==> src/rtl/pwm_softstart_sequencer.sv <==
// Sequencer for the buck PWM generator: soft-start ramp, duty clamp, slew-limited run and fault latch.
// Define PWM_SOFTSTOP_EN to ramp the duty down (STOP state) on enable loss instead of cutting it at once.
module pwm_softstart_sequencer #(
  parameter int counter_width = 12,
  parameter int PERIOD_MIN    = 16,
  parameter int DUTY_MARGIN   = 2
) (
  input  logic                     aclk,
  input  logic                     resetn,
  input  logic                     enable_i,
  input  logic                     fault_i,
  input  logic                     fault_clear_i,
  input  logic [counter_width-1:0] period_req_i,
  input  logic [counter_width-1:0] target_duty_i,
  input  logic [counter_width-1:0] step_i,
  input  logic [counter_width-1:0] pwm_counter_i,
  output logic [counter_width-1:0] period_out_o,
  output logic [counter_width-1:0] comparator_out_o,
  output logic                     pwm_en_o,
  output logic                     ramp_done_o,
  output logic                     fault_latched_o,
  output logic [2:0]               state_o
);
  localparam int W = counter_width;

  typedef enum logic [2:0] {
    ST_IDLE  = 3'd0,
    ST_RAMP  = 3'd1,
    ST_RUN   = 3'd2,
    ST_FAULT = 3'd3,
    ST_STOP  = 3'd4
  } state_t;

  localparam logic [W-1:0] PMIN   = W'(PERIOD_MIN);
  localparam logic [W-1:0] PMAX   = {{(W-1){1'b1}}, 1'b0};
  localparam logic [W-1:0] MARGIN = W'(DUTY_MARGIN);

  state_t         state_q;
  logic [W-1:0]   period_q;
  logic [W-1:0]   comp_q;
  logic           pwm_en_q;
  logic           ramp_done_q;
  logic           fault_q;

  logic [W-1:0]   period_d;
  logic [W-1:0]   step_eff;
  logic [W-1:0]   duty_lim;
  logic [W-1:0]   period_room;
  logic           bnd;
  logic [W:0]     comp_sum;
  logic [W-1:0]   comp_up_d;
  logic [W-1:0]   comp_slew_d;

  always_comb begin
    period_d = period_req_i;
    if (period_req_i < PMIN) period_d = PMIN;
    else if (period_req_i > PMAX) period_d = PMAX;
  end

  assign step_eff    = (step_i == '0) ? {{(W-1){1'b0}}, 1'b1} : step_i;
  assign period_room = (period_q < MARGIN) ? '0 : period_q - MARGIN;
  assign duty_lim    = (target_duty_i < period_room) ? target_duty_i : period_room;

  // Generator counter runs one past period_out; compare one bit wider so period_out+1 cannot wrap.
  assign bnd = ({1'b0, pwm_counter_i} == ({1'b0, period_q} + {{W{1'b0}}, 1'b1}));

  assign comp_sum  = {1'b0, comp_q} + {1'b0, step_eff};
  assign comp_up_d = (comp_sum >= {1'b0, duty_lim}) ? duty_lim : comp_sum[W-1:0];

  // RUN slews toward duty_lim from either side, never overshooting it.
  always_comb begin
    comp_slew_d = comp_up_d;
    if (comp_q > duty_lim) begin
      comp_slew_d = ((comp_q - duty_lim) > step_eff) ? comp_q - step_eff : duty_lim;
    end
  end

`ifdef PWM_SOFTSTOP_EN
  logic [W-1:0] comp_dn_d;
  assign comp_dn_d = (comp_q > step_eff) ? comp_q - step_eff : '0;
`endif

  always_ff @(posedge aclk) begin
    if (!resetn) begin
      state_q     <= ST_IDLE;
      period_q    <= PMIN;
      comp_q      <= '0;
      pwm_en_q    <= 1'b0;
      ramp_done_q <= 1'b0;
      fault_q     <= 1'b0;
    end else begin
      if (bnd && state_q != ST_FAULT) period_q <= period_d;

      if (fault_i && state_q != ST_FAULT) begin
        state_q     <= ST_FAULT;
        comp_q      <= '0;
        pwm_en_q    <= 1'b0;
        ramp_done_q <= 1'b0;
        fault_q     <= 1'b1;
      end else begin
        case (state_q)
          // comp_q is always 0 in IDLE, so comp_up_d is min(step, duty_lim) here.
          ST_IDLE: begin
            if (bnd && enable_i) begin
              state_q  <= ST_RAMP;
              comp_q   <= comp_up_d;
              pwm_en_q <= 1'b1;
            end
          end
          ST_RAMP, ST_RUN: begin
            if (!enable_i) begin
`ifdef PWM_SOFTSTOP_EN
              state_q     <= ST_STOP;
              ramp_done_q <= 1'b0;
`else
              state_q     <= ST_IDLE;
              comp_q      <= '0;
              pwm_en_q    <= 1'b0;
              ramp_done_q <= 1'b0;
`endif
            end else if (bnd) begin
              if (state_q == ST_RAMP) begin
                comp_q <= comp_up_d;
                if (comp_up_d == duty_lim) begin
                  state_q     <= ST_RUN;
                  ramp_done_q <= 1'b1;
                end
              end else begin
                comp_q <= comp_slew_d;
              end
            end
          end
`ifdef PWM_SOFTSTOP_EN
          ST_STOP: begin
            if (bnd) begin
              if (enable_i) begin
                state_q <= ST_RAMP;
                comp_q  <= comp_up_d;
              end else begin
                comp_q <= comp_dn_d;
                if (comp_dn_d == '0) begin
                  state_q  <= ST_IDLE;
                  pwm_en_q <= 1'b0;
                end
              end
            end
          end
`endif
          ST_FAULT: begin
            if (fault_clear_i && !fault_i && !enable_i) begin
              state_q <= ST_IDLE;
              fault_q <= 1'b0;
            end
          end
          default: begin
            state_q  <= ST_IDLE;
            comp_q   <= '0;
            pwm_en_q <= 1'b0;
          end
        endcase
      end
    end
  end

  assign period_out_o     = period_q;
  assign comparator_out_o = comp_q;
  assign pwm_en_o         = pwm_en_q;
  assign ramp_done_o      = ramp_done_q;
  assign fault_latched_o  = fault_q;
  assign state_o          = state_q;

endmodule
==> config.mk <==
export PLATFORM = asap7
export DESIGN_NAME = pwm_softstart_sequencer
export DESIGN_NICKNAME = d
export VERILOG_FILES = /design/src/rtl/pwm_softstart_sequencer.sv
export SDC_FILE = /design/constraint.sdc
export NUM_CORES = 1
export LEC_CHECK = 0
export BUFFER_PORTS_ARGS = -buffer_cell BUFx2_ASAP7_75t_R
export CORE_UTILIZATION = 30
export CORNER = BC
export CTS_CLUSTER_SIZE = 30
export DETAILED_ROUTE_END_ITERATION = 7
export GPL_ROUTABILITY_DRIVEN = 0
export HOLD_SLACK_MARGIN = 5.0
export PLACE_DENSITY = 0.46
export SYNTH_ARGS = -nofsm -noshare
export SYNTH_HDL_FRONTEND = slang
export SYNTH_SLANG_ARGS = --single-unit
==> constraint.sdc <==
# times in ps, capacitances in fF
create_clock -name aclk -period 630 [get_ports aclk]
set_input_delay 63 -clock aclk [delete_from_list [all_inputs] [get_ports aclk]]
set_output_delay 63 -clock aclk [all_outputs]
set_load 2 [all_outputs]
==> results.md, run 1 <==
- Post-synthesis compound-gate area fraction: 35.50%
- Delay-heaviest family, CP: simple AND/OR/NAND/NOR gates
- Clock H-tree levels: 2
- Adder-cell share of the synthesized area: 7.484%
- Diodes inserted: 0
- CP startpoint: period_out_o[8]
- Total GRT Usage: 8.221%
- I/O pin count: 83
- Clk sink count: 29
- WP buf/inv: 2
- Die ar.: 357.3 um2
- Root Driver: BUFx4
- Synth top area share: 9.866%
- Share of post-route cells with drive strength above 1: 48.17%
- Worst-case vdd ir drop: 1.192 mV
- Post-Syn Nets: 819
- Pwr/cell area: 4276 nW/um2
- Critical path endpoint category: register
- Critical path, cell by cell: AND4x1, AND5x2, AOI22x1, AO222x2, OR4x1, OA21x2, AND2x2, AO21x1, INVx1, FAx1, OR5x1, AO31x2, OR4x1, AND2x4, OA211x2, OA31x2, OA211x2, OR4x2, OAI21x1, BUFx3, AO211x2
- Leak: 67.12 nW
- Row cnt: 62
- Hold_buf cts: 0
- Worst setup endpoint: comparator_out_o[9]
- Result of the run: completed
- Largest net degree at the start of global routing: 25
- RR Startpoint: period_out_o[8]
- Slew HR: 55.73%
- TritonRoute pass-1 iters: 4
- Post_cts resized: 0
- 1st-iter DRT viols: 116
- Final Hold Vio Count: 0
- Dpl hpwl: 2029 um
- Most frequent cell after synthesis: INVx1
- Minimum clock period: 603.6 ps
- Slew @ Worst Pin: 141.7 ps
- M3 Routed Length: 1145 um
- Critical path fanouts, max: 11
- Clock transition at the registers of the reported paths: 16 ps
- GRT overflow: 0
- Slew Viols, Final: 0
- CTS tree: done
- Net count, final: 888
- First-pass GRT wire length: 3701 um
- Die H: 18.90 um
- Initial Util: 30.39%
- Critical Path AT: 639 ps
- Slowest-stage cell, CP: AND4x1
- #FFs+latches synth: 29
- Setup repair bufs after CTS: 0
- Yosys top cell by area: DFFHQNx1
- Synth Cell Area: 85.72 um2
- Sequential fraction of the synthesis area: 9.866%
- Synth Area per Inst: 0.1143 um2
- M4 wire len: 176 um
- Main combinational cell family by area after synthesis: compound AO/OA/AOI/OAI gates
- Simple-Gate Fraction of Synth Area: 25.82%
- Placed Instances: 936
- Worst path max stage delay: 48 ps
- DRT M2 WL: 1120 um
- R2R Setup Slk: 26 ps
- Placeable Area: 282.0 um2
- CTS buffer count: 5
- WL final: 2476 um
- WP data required: 666 ps
- Peak Freq: 1657 MHz
- Post-Route Setup TNS: 0 ps
- Vias: 7,301
- Top cells by count, synth: 84 x INVx1, 62 x AO21x1, 48 x AND3x1, 44 x OA211x2, 41 x XNOR2x2
- Tot Pwr: 0.4051 mW
- Layout Skew: 2.575 ps
- Avg Vias per Cell: 7.734
- Util after Layout: 33.59%
- Xor-xnor portion of the synthesized cell area: 11.62%
- Startpoint Class: register
- Worst-Skew Late Latency: 42 ps
- Clock Path Buffers: 2
- Stages on the worst setup path: 21
- Worst R2R End: comparator_out_o[9]
- Antenna Nets Post-Route: 0
- Worst hold path class: input port to register
- Ranking of synthesized cells by area: DFFHQNx1 9.9%, XNOR2x2 7.7%, AO21x1 6.3%
- DRC Markers: 0
- Max-cap violations: 0
- Chip width: 18.90 um
- YS warnings: 1
- Async set-reset flop share out of synthesis: 0%
- Crit Path Class: register to register
- Post-synth cell types: 46
- RSZ-0062 raised after global routing: false
- Crit share post-route: 95.80%
- Final number of setup-violating endpoints: 0
- WL/cell: 2.623 um
- Area grow syn2layout: 10.51%
- R2r worst-path depth: 21
- Vias in the first global route: 6,593
- Final std cells w/o fill: 944
- Syn Inst Count: 750
- I/O Buffers: 81
- Ys flop type: DFFHQNx1
-- metal layers --
| metal | global-route usage, % | part of all wire (%) |
|---|---|---|
| M4 | 1.966 | 7.1 |
| M7 | 0 | 0 |
| M3 | 15.94 | 46 |
| M2 | 20.75 | 45 |
| M5 | 1.170 | 1.3 |
| M6 | 0 | 0 |
-- power breakdown --
part           internal, mW  total [mW]  switching (mW)
Combinational         0.126       0.256           0.130
Clock                0.0372      0.0661          0.0288
Sequential           0.0740      0.0832         0.00925
Total                 0.237       0.405           0.168
-- area by class of cell --
class                           instances  area [um2]
Sequential cell                        29       8.456
Tap cell                              124       3.616
Timing Repair Buffer                  116       9.025
Multi-Input combinational cell        582       68.93
Inverter                               84       3.674
Fill cell                            1450       187.3
Tie cell                                1     0.04374
Clock buffer                            8      0.9769
-- layout by cell type, fill, tap and decap left out, drive strengths merged, types with 5 or more instances in the layout --
cell type | synthesis | routed
AO21 | 63 | 63
NOR2 | 18 | 18
AO221 | 8 | 8
OA21 | 35 | 35
INV | 84 | 84
OAI21 | 10 | 10
DFFHQN | 29 | 29
AND2 | 37 | 37
MAJ | 24 | 24
AOI21 | 24 | 24
OR4 | 13 | 13
OAI22 | 5 | 5
AO22 | 7 | 7
OR3 | 15 | 15
OR2 | 32 | 32
AOI211 | 6 | 6
AND4 | 22 | 22
OA211 | 44 | 44
AND5 | 5 | 5
AO211 | 17 | 17
NAND2 | 34 | 34
FA | 16 | 16
AND3 | 48 | 48
AO31 | 5 | 5
OR5 | 7 | 7
XOR2 | 20 | 20
AOI22 | 5 | 5
OA22 | 6 | 6
BUF | 54 | 124
NAND3 | 5 | 5
XNOR2 | 42 | 42
-- how the worst min path moves through the flow --
stage | slack, ps | start | depth (start not counted) | endpoint
finish | 39 | fault_i | 2 | state_o[1]
global route | 39 | fault_i | 2 | state_o[1]
CTS | 38 | fault_i | 2 | state_o[1]
detailed placement | 49 | pwm_en_o | 2 | pwm_en_o
global placement | 49 | pwm_en_o | 2 | pwm_en_o
floorplan | 47 | pwm_en_o | 2 | pwm_en_o
-- metrics by stage --
step	hold slack, ps	setup WS [ps]	area, um2
5_1_grt	39.09	10.80	94.73
6_report	39.47	26.45	94.73
2_1_floorplan	47.35	5.659	85.72
3_5_place_dp	49.39	14.02	93.75
3_3_place_gp	49.44	19.67	93.75
4_1_cts	38.15	27.85	94.73
-- sequential cells by signal, summed over array words and instances (netlist names) --
signal and count:
state_o 2, period_out_o 12, comparator_out_o 12, ramp_done_o 1, fault_latched_o 1, pwm_en_o 1
-- logic make-up (layout without fill, tap and decap cells) --
kind of cell / Yosys count / in the layout
AO/OA/AOI/OAI: 244 / 244
AND/OR/NAND/NOR: 236 / 236
buffers and inverters: 138 / 208
XOR/XNOR: 62 / 62
adder cells (fa/ha/maj): 40 / 40
flip-flops: 29 / 29
other: 1 / 1
(Power assumes the default switching activity.)
==> run 2: changes to the inputs <==
--- a/config.mk
+++ b/config.mk
@@ -6,13 +6,15 @@
 export NUM_CORES = 1
 export LEC_CHECK = 0
 export BUFFER_PORTS_ARGS = -buffer_cell BUFx2_ASAP7_75t_R
+export CELL_PAD_IN_SITES_DETAIL_PLACEMENT = 2
+export CELL_PAD_IN_SITES_GLOBAL_PLACEMENT = 2
 export CORE_UTILIZATION = 30
 export CORNER = BC
 export CTS_CLUSTER_SIZE = 30
 export DETAILED_ROUTE_END_ITERATION = 7
 export GPL_ROUTABILITY_DRIVEN = 0
 export HOLD_SLACK_MARGIN = 5.0
-export PLACE_DENSITY = 0.46
+export PLACE_DENSITY = 0.68
 export SYNTH_ARGS = -nofsm -noshare
 export SYNTH_HDL_FRONTEND = slang
 export SYNTH_SLANG_ARGS = --single-unit
==> results.md, run 2 (synthesized netlist as in run 1, its figures left out) <==
- Vias in the first global route: 7,068 (+7.2%)
- Total placed instance area: 93.92 um2 (+0.19%)
- Slew HR: 55.51% (-0.23 points)
- WP data required: 666 ps (about the same)
- GRT overflow: 0 (unchanged)
- WL/cell: 2.788 um (+6.3%)
- Total GRT Usage: 8.847% (+0.63 points)
- RR Startpoint: period_out_o[4]
- Worst-Skew Late Latency: 43 ps (about the same)
- I/O pin count: 83 (unchanged)
- Min-delay src: fault_i
- Crit share post-route: 97.31% (+1.5 points)
- R2R Setup Slk: 17 ps (-10 ps)
- Clock H-tree levels: 2 (unchanged)
- Result of the run: completed
- R2r worst-path depth: 21 (unchanged)
- Avg Vias per Cell: 7.762 (+0.36%)
- First-pass GRT wire length: 3964 um (+7.1%)
- Slew @ Worst Pin: 142.4 ps (+0.7253 ps)
- Leak: 67.38 nW (+0.39%)
- Root Driver: BUFx4
- Hold endpoint: state_o[1]
- Initial Util: 30.39% (unchanged)
- Layout Skew: 3.318 ps (+0.7430 ps)
- Post_cts resized: 0 (unchanged)
- Critical path fanouts, max: 12 (+1)
- Clock transition at the registers of the reported paths: 19 ps (+2 ps)
- Startpoint Class: register
- Clock Path Buffers: 2 (unchanged)
- Max-cap violations: 0 (unchanged)
- DRC Markers: 0 (unchanged)
- WL final: 2637 um (+6.5%)
- Worst hold path cell count: 2 (unchanged)
- Die ar.: 357.3 um2 (unchanged)
- Pwr/cell area: 4291 nW/um2 (+0.34%)
- Final Hold Vio Count: 0 (unchanged)
- Worst R2R End: comparator_out_o[9]
- Antenna Nets Post-Route: 0 (unchanged)
- 1st-iter DRT viols: 116 (unchanged)
- Most frequent cells in the layout: 84 x INVx1, 81 x BUFx2, 62 x AO21x1, 48 x AND3x1, 44 x OA211x2
- CTS buffer count: 5 (unchanged)
- Clk sink count: 29 (unchanged)
- Slew Viols, Final: 0 (unchanged)
- Diodes inserted: 0 (unchanged)
- Largest net degree at the start of global routing: 25 (unchanged)
- TritonRoute pass-1 iters: 4 (unchanged)
- RSZ-0062 raised after global routing: false
- Worst-case vdd ir drop: 1.244 mV (+4.4%)
- Share of post-route cells with drive strength above 1: 48.30% (+0.13 points)
- Most common cell after layout, fill and taps aside: INVx1
- Final number of setup-violating endpoints: 0 (unchanged)
- Row cnt: 62 (unchanged)
- Placeable Area: 282.0 um2 (unchanged)
- Area grow syn2layout: 10.72%
- Worst hold path class: input port to register
- Number of fill cells in the layout: 1,715 (+18%)
- Critical path endpoint category: register
- Die H: 18.90 um (unchanged)
- I/O Buffers: 81 (unchanged)
- Critical Path AT: 649 ps (+10 ps)
- CP startpoint: period_out_o[4]
- Dpl hpwl: 2150 um (+6.0%)
- Post-Route Setup TNS: 0 ps (unchanged)
- Net count, final: 890 (+0.23%)
- Crit Path Class: register to register
- Minimum clock period: 613.1 ps (+9.515 ps)
- Peak Freq: 1631 MHz (-1.6%)
- Hold_buf cts: 0 (unchanged)
- Vias: 7,343 (+0.58%)
- Setup repair bufs after CTS: 0 (unchanged)
- CTS tree: done
- Final Cell Area: 94.90 um2 (+0.18%)
- Chip width: 18.90 um (unchanged)
- Tot Pwr: 0.4072 mW (+0.53%)
==> run 2: critical path, cell delays in order, from the launching register on <==
cell,delay (ps)
DFFHQNx1,42
AND4x2,46
AND5x2,37
AOI22x1,9
AO222x2,36
OR4x1,31
OA21x2,21
AND2x2,18
AO21x1,22
INVx1,18
FAx1,25
OR5x1,35
AO31x2,19
OR4x1,34
AND2x4,20
XOR2x2,26
XNOR2x2,22
AND3x1,28
AND3x1,41
BUFx3,26
OA211x2,22
AO211x2,17
==> run 2: worst max-delay path by stage <==
stage	end	slack [ps]	cells past startpoint
floorplan	comparator_out_o[0]	6	27
global placement	state_o[1]	17	27
detailed placement	state_o[1]	10	27
CTS	comparator_out_o[9]	22	21
global route	comparator_out_o[11]	5	21
finish	comparator_out_o[9]	17	21
==> run 2: through the flow <==
stage / cells / utilization, % / hold WS, ps / worst slack [ps]
2_1_floorplan: 750 / - / 47.35 / 5.659
3_3_place_gp: 938 / 33.30 / 49.51 / 16.77
3_5_place_dp: 938 / 33.30 / 49.91 / 9.978
4_1_cts: 946 / 33.65 / 38.65 / 21.64
5_1_grt: 946 / 33.65 / 38.41 / 5.038
6_report: 946 / 33.65 / 40.19 / 16.93
==> run 2: final cells by class <==
cell class | count | area, um2 | share of cell area, %
multi-input cells | 582 | 68.93 | 72.64
repair buffers | 118 | 9.200 | 9.694
flip-flops and latches | 29 | 8.456 | 8.911
inverters | 84 | 3.674 | 3.872
well taps | 124 | 3.616 | 3.810
clock buffers | 8 | 0.9769 | 1.029
tie cells | 1 | 0.04374 | 0.04609
==> run 2: power breakdown <==
group          switching, mW  leakage [nW]  internal (mW)  total (mW)
registers            0.00925          4.70         0.0740      0.0832
clock network         0.0297         0.783         0.0372      0.0669
logic                  0.131          61.9          0.126       0.257
==> run 2: per-layer routing <==
metal | global-route usage [%] | wire [um] | vias to the layer above
M1 | - | - | 2787
M2 | 21.83 | 1147 | 4198
M3 | 17.66 | 1257 | 328
M4 | 1.998 | 194 | 30
M5 | 1.261 | 37 | 0
M6 | 0 | 0 | 0
M7 | 0 | 0 | -
==> run 3: changes to the inputs <==
--- a/config.mk
+++ b/config.mk
@@ -15,6 +15,7 @@
 export GPL_ROUTABILITY_DRIVEN = 0
 export HOLD_SLACK_MARGIN = 5.0
 export PLACE_DENSITY = 0.68
+export SETUP_SLACK_MARGIN = 40.0
 export SYNTH_ARGS = -nofsm -noshare
 export SYNTH_HDL_FRONTEND = slang
 export SYNTH_SLANG_ARGS = --single-unit
==> results.md, run 3 (synthesized netlist as in run 1, its figures left out) <==
- Result of the run: completed
- Final Cell Area: 97.29 um2 (+2.5%)
- Vias in the first global route: 7,051 (-0.24%)
- Most frequent cells in the layout: 83 x INVx1, 81 x BUFx2, 59 x AO21x1, 46 x BUFx3, 45 x AND3x1
- R2r worst-path depth: 22 (+4.8%)
- Critical path endpoint category: register
- Initial Util: 30.39% (unchanged)
- 1st-iter DRT viols: 100 (-14%)
- Largest net degree at the start of global routing: 25 (unchanged)
- I/O pin count: 83 (unchanged)
- Post-Route Setup TNS: 0 ps (unchanged)
- Worst hold path cell count: 2 (unchanged)
- RR Startpoint: period_out_o[2]
- Diodes inserted: 0 (unchanged)
- Peak Freq: 1741 MHz (+6.7%)
- WP data required: 669 ps (+3 ps)
- Multi-input gate area: 69.52 um2 (+0.85%)
- M3 Routed Length: 1278 um (+1.7%)
- Die H: 18.90 um (unchanged)
- Critical Path AT: 614 ps (-35 ps)
- Clock Path Buffers: 2 (unchanged)
- Row cnt: 62 (unchanged)
- GRT overflow: 0 (unchanged)
- Sequential Area: 8.500 um2 (+0.52%)
- Clock H-tree levels: 2 (unchanged)
- Hold_buf cts: 0 (unchanged)
- Area grow syn2layout: 13.51%
- Net count, final: 907 (+1.9%)
- WL final: 2659 um (+0.83%)
- Slew Viols, Final: 0 (unchanged)
- Number of fill cells in the layout: 1,745 (+1.7%)
- Slew @ Worst Pin: 141.9 ps (-0.4491 ps)
- M4 wire len: 144 um (-26%)
- Critical path fanouts, max: 13 (+1)
- Worst hold slack: 38.49 ps (-1.702 ps)
- Worst hold path class: input port to register
- Leak: 70.82 nW (+5.1%)
- Share of post-route cells with drive strength above 1: 50.77% (+2.5 points)
- Crit Path Class: register to register
- Max-cap violations: 0 (unchanged)
- Worst R2R End: comparator_out_o[7]
- Clk sink count: 29 (unchanged)
- Vias: 7,454 (+1.5%)
- First-pass GRT wire length: 3970 um (+0.15%)
- R2R Setup Slk: 56 ps (+39 ps)
- RSZ-0062 raised after global routing: false
- Root Driver: BUFx4
- Die ar.: 357.3 um2 (unchanged)
- Final number of setup-violating endpoints: 0 (unchanged)
- Worst-case vdd ir drop: 1.067 mV (-14%)
- Dpl hpwl: 2143 um (-0.33%)
- Antenna Nets Post-Route: 0 (unchanged)
- Total placed instance area: 93.92 um2 (unchanged)
- Worst-Skew Late Latency: 44 ps (about the same)
- Hold endpoint: state_o[1]
- Min-delay src: fault_i
- DRC Markers: 0 (unchanged)
- TritonRoute pass-1 iters: 4 (unchanged)
- Chip width: 18.90 um (unchanged)
- CTS tree: done
- Startpoint Class: register
- Layout Skew: 3.774 ps (+0.4561 ps)
- I/O Buffers: 81 (unchanged)
- Most common cell after layout, fill and taps aside: INVx1
- WL/cell: 2.761 um (-0.95%)
- Slew HR: 55.65% (+0.14 points)
- Final Hold Vio Count: 0 (unchanged)
- Minimum clock period: 574.4 ps (-38.69 ps)
- CTS buffer count: 5 (unchanged)
- Avg Vias per Cell: 7.740 (-0.28%)
- Total GRT Usage: 8.782% (-0.064 points)
- Placeable Area: 282.0 um2 (unchanged)
- Crit share post-route: 91.17% (-6.1 points)
- Pwr/cell area: 4255 nW/um2 (-0.83%)
- DRT M2 WL: 1199 um (+4.5%)
- Clock transition at the registers of the reported paths: 18 ps (about the same)
run 3: how the worst max path moves through the flow:
stage	startpoint	to	cells after the start
finish	period_out_o[2]	comparator_out_o[7]	22
global route	period_out_o[2]	comparator_out_o[0]	22
CTS	period_out_o[1]	comparator_out_o[7]	22
detailed placement	step_i[11]	state_o[1]	26
global placement	step_i[11]	state_o[1]	26
floorplan	step_i[5]	comparator_out_o[0]	27
run 3: repair_timing:
item,CTS,global route
resized for setup,4,18
cloned,0,1
endpoints found under the hold margin,0,0
pin swaps,2,8
endpoints found under the setup margin,12,14
setup buffers,3,14
run 3: metrics by stage:
stage                     setup WS (ps)  total power [mW]  instances  util, %
final                             55.62            0.4140        963    34.50
after global routing              40.56            0.4287        963    34.50
after CTS                         40.02            0.4104        948    33.77
after detailed placement          2.135            0.3439        937    33.30
after global placement            6.434            0.3426        937    33.30
after floorplan                   24.56            0.3018        750        -
run 3: worst max-delay path, cell delays in order, from the launching register on:
cell	delay [ps]
DFFHQNx1	46
BUFx6f	19
AND5x2	30
XNOR2x2	33
XNOR2x2	23
AOI211x1	16
AO21x2	26
OA21x2	22
AND2x4	17
AO21x2	22
INVx2	11
FAx1	20
OR5x1	35
AO31x2	20
OR4x1	30
AND2x4	20
OA211x2	26
OA31x2	21
OA211x2	27
OR4x2	36
BUFx6f	20
OA211x2	24
AO211x2	17
run 3: layer usage:
metal	track usage, %	up-vias	share of wire, %
M1	-	2823	-
M2	22.11	4319	45
M3	17.43	274	48
M4	1.738	38	5.4
M5	1.181	0	1.4
M6	0	0	0
M7	0	-	0
run 3: area by class of cell:
type / count / share of cell area [%]
inverter: 84 / 3.791
tie: 1 / 0.04496
multi-input combinational: 583 / 71.45
clock buffer: 8 / 1.004
sequential: 29 / 8.737
timing repair buffer: 134 / 11.25
tap: 124 / 3.716
run 3: where the power goes:
part | switching [mW] | internal (mW) | total, mW | leakage (nW)
sequential | 0.00871 | 0.0740 | 0.0827 | 4.84
combinational | 0.133 | 0.132 | 0.265 | 65.2
clock | 0.0291 | 0.0372 | 0.0663 | 0.783
total | 0.171 | 0.243 | 0.414 | 70.8
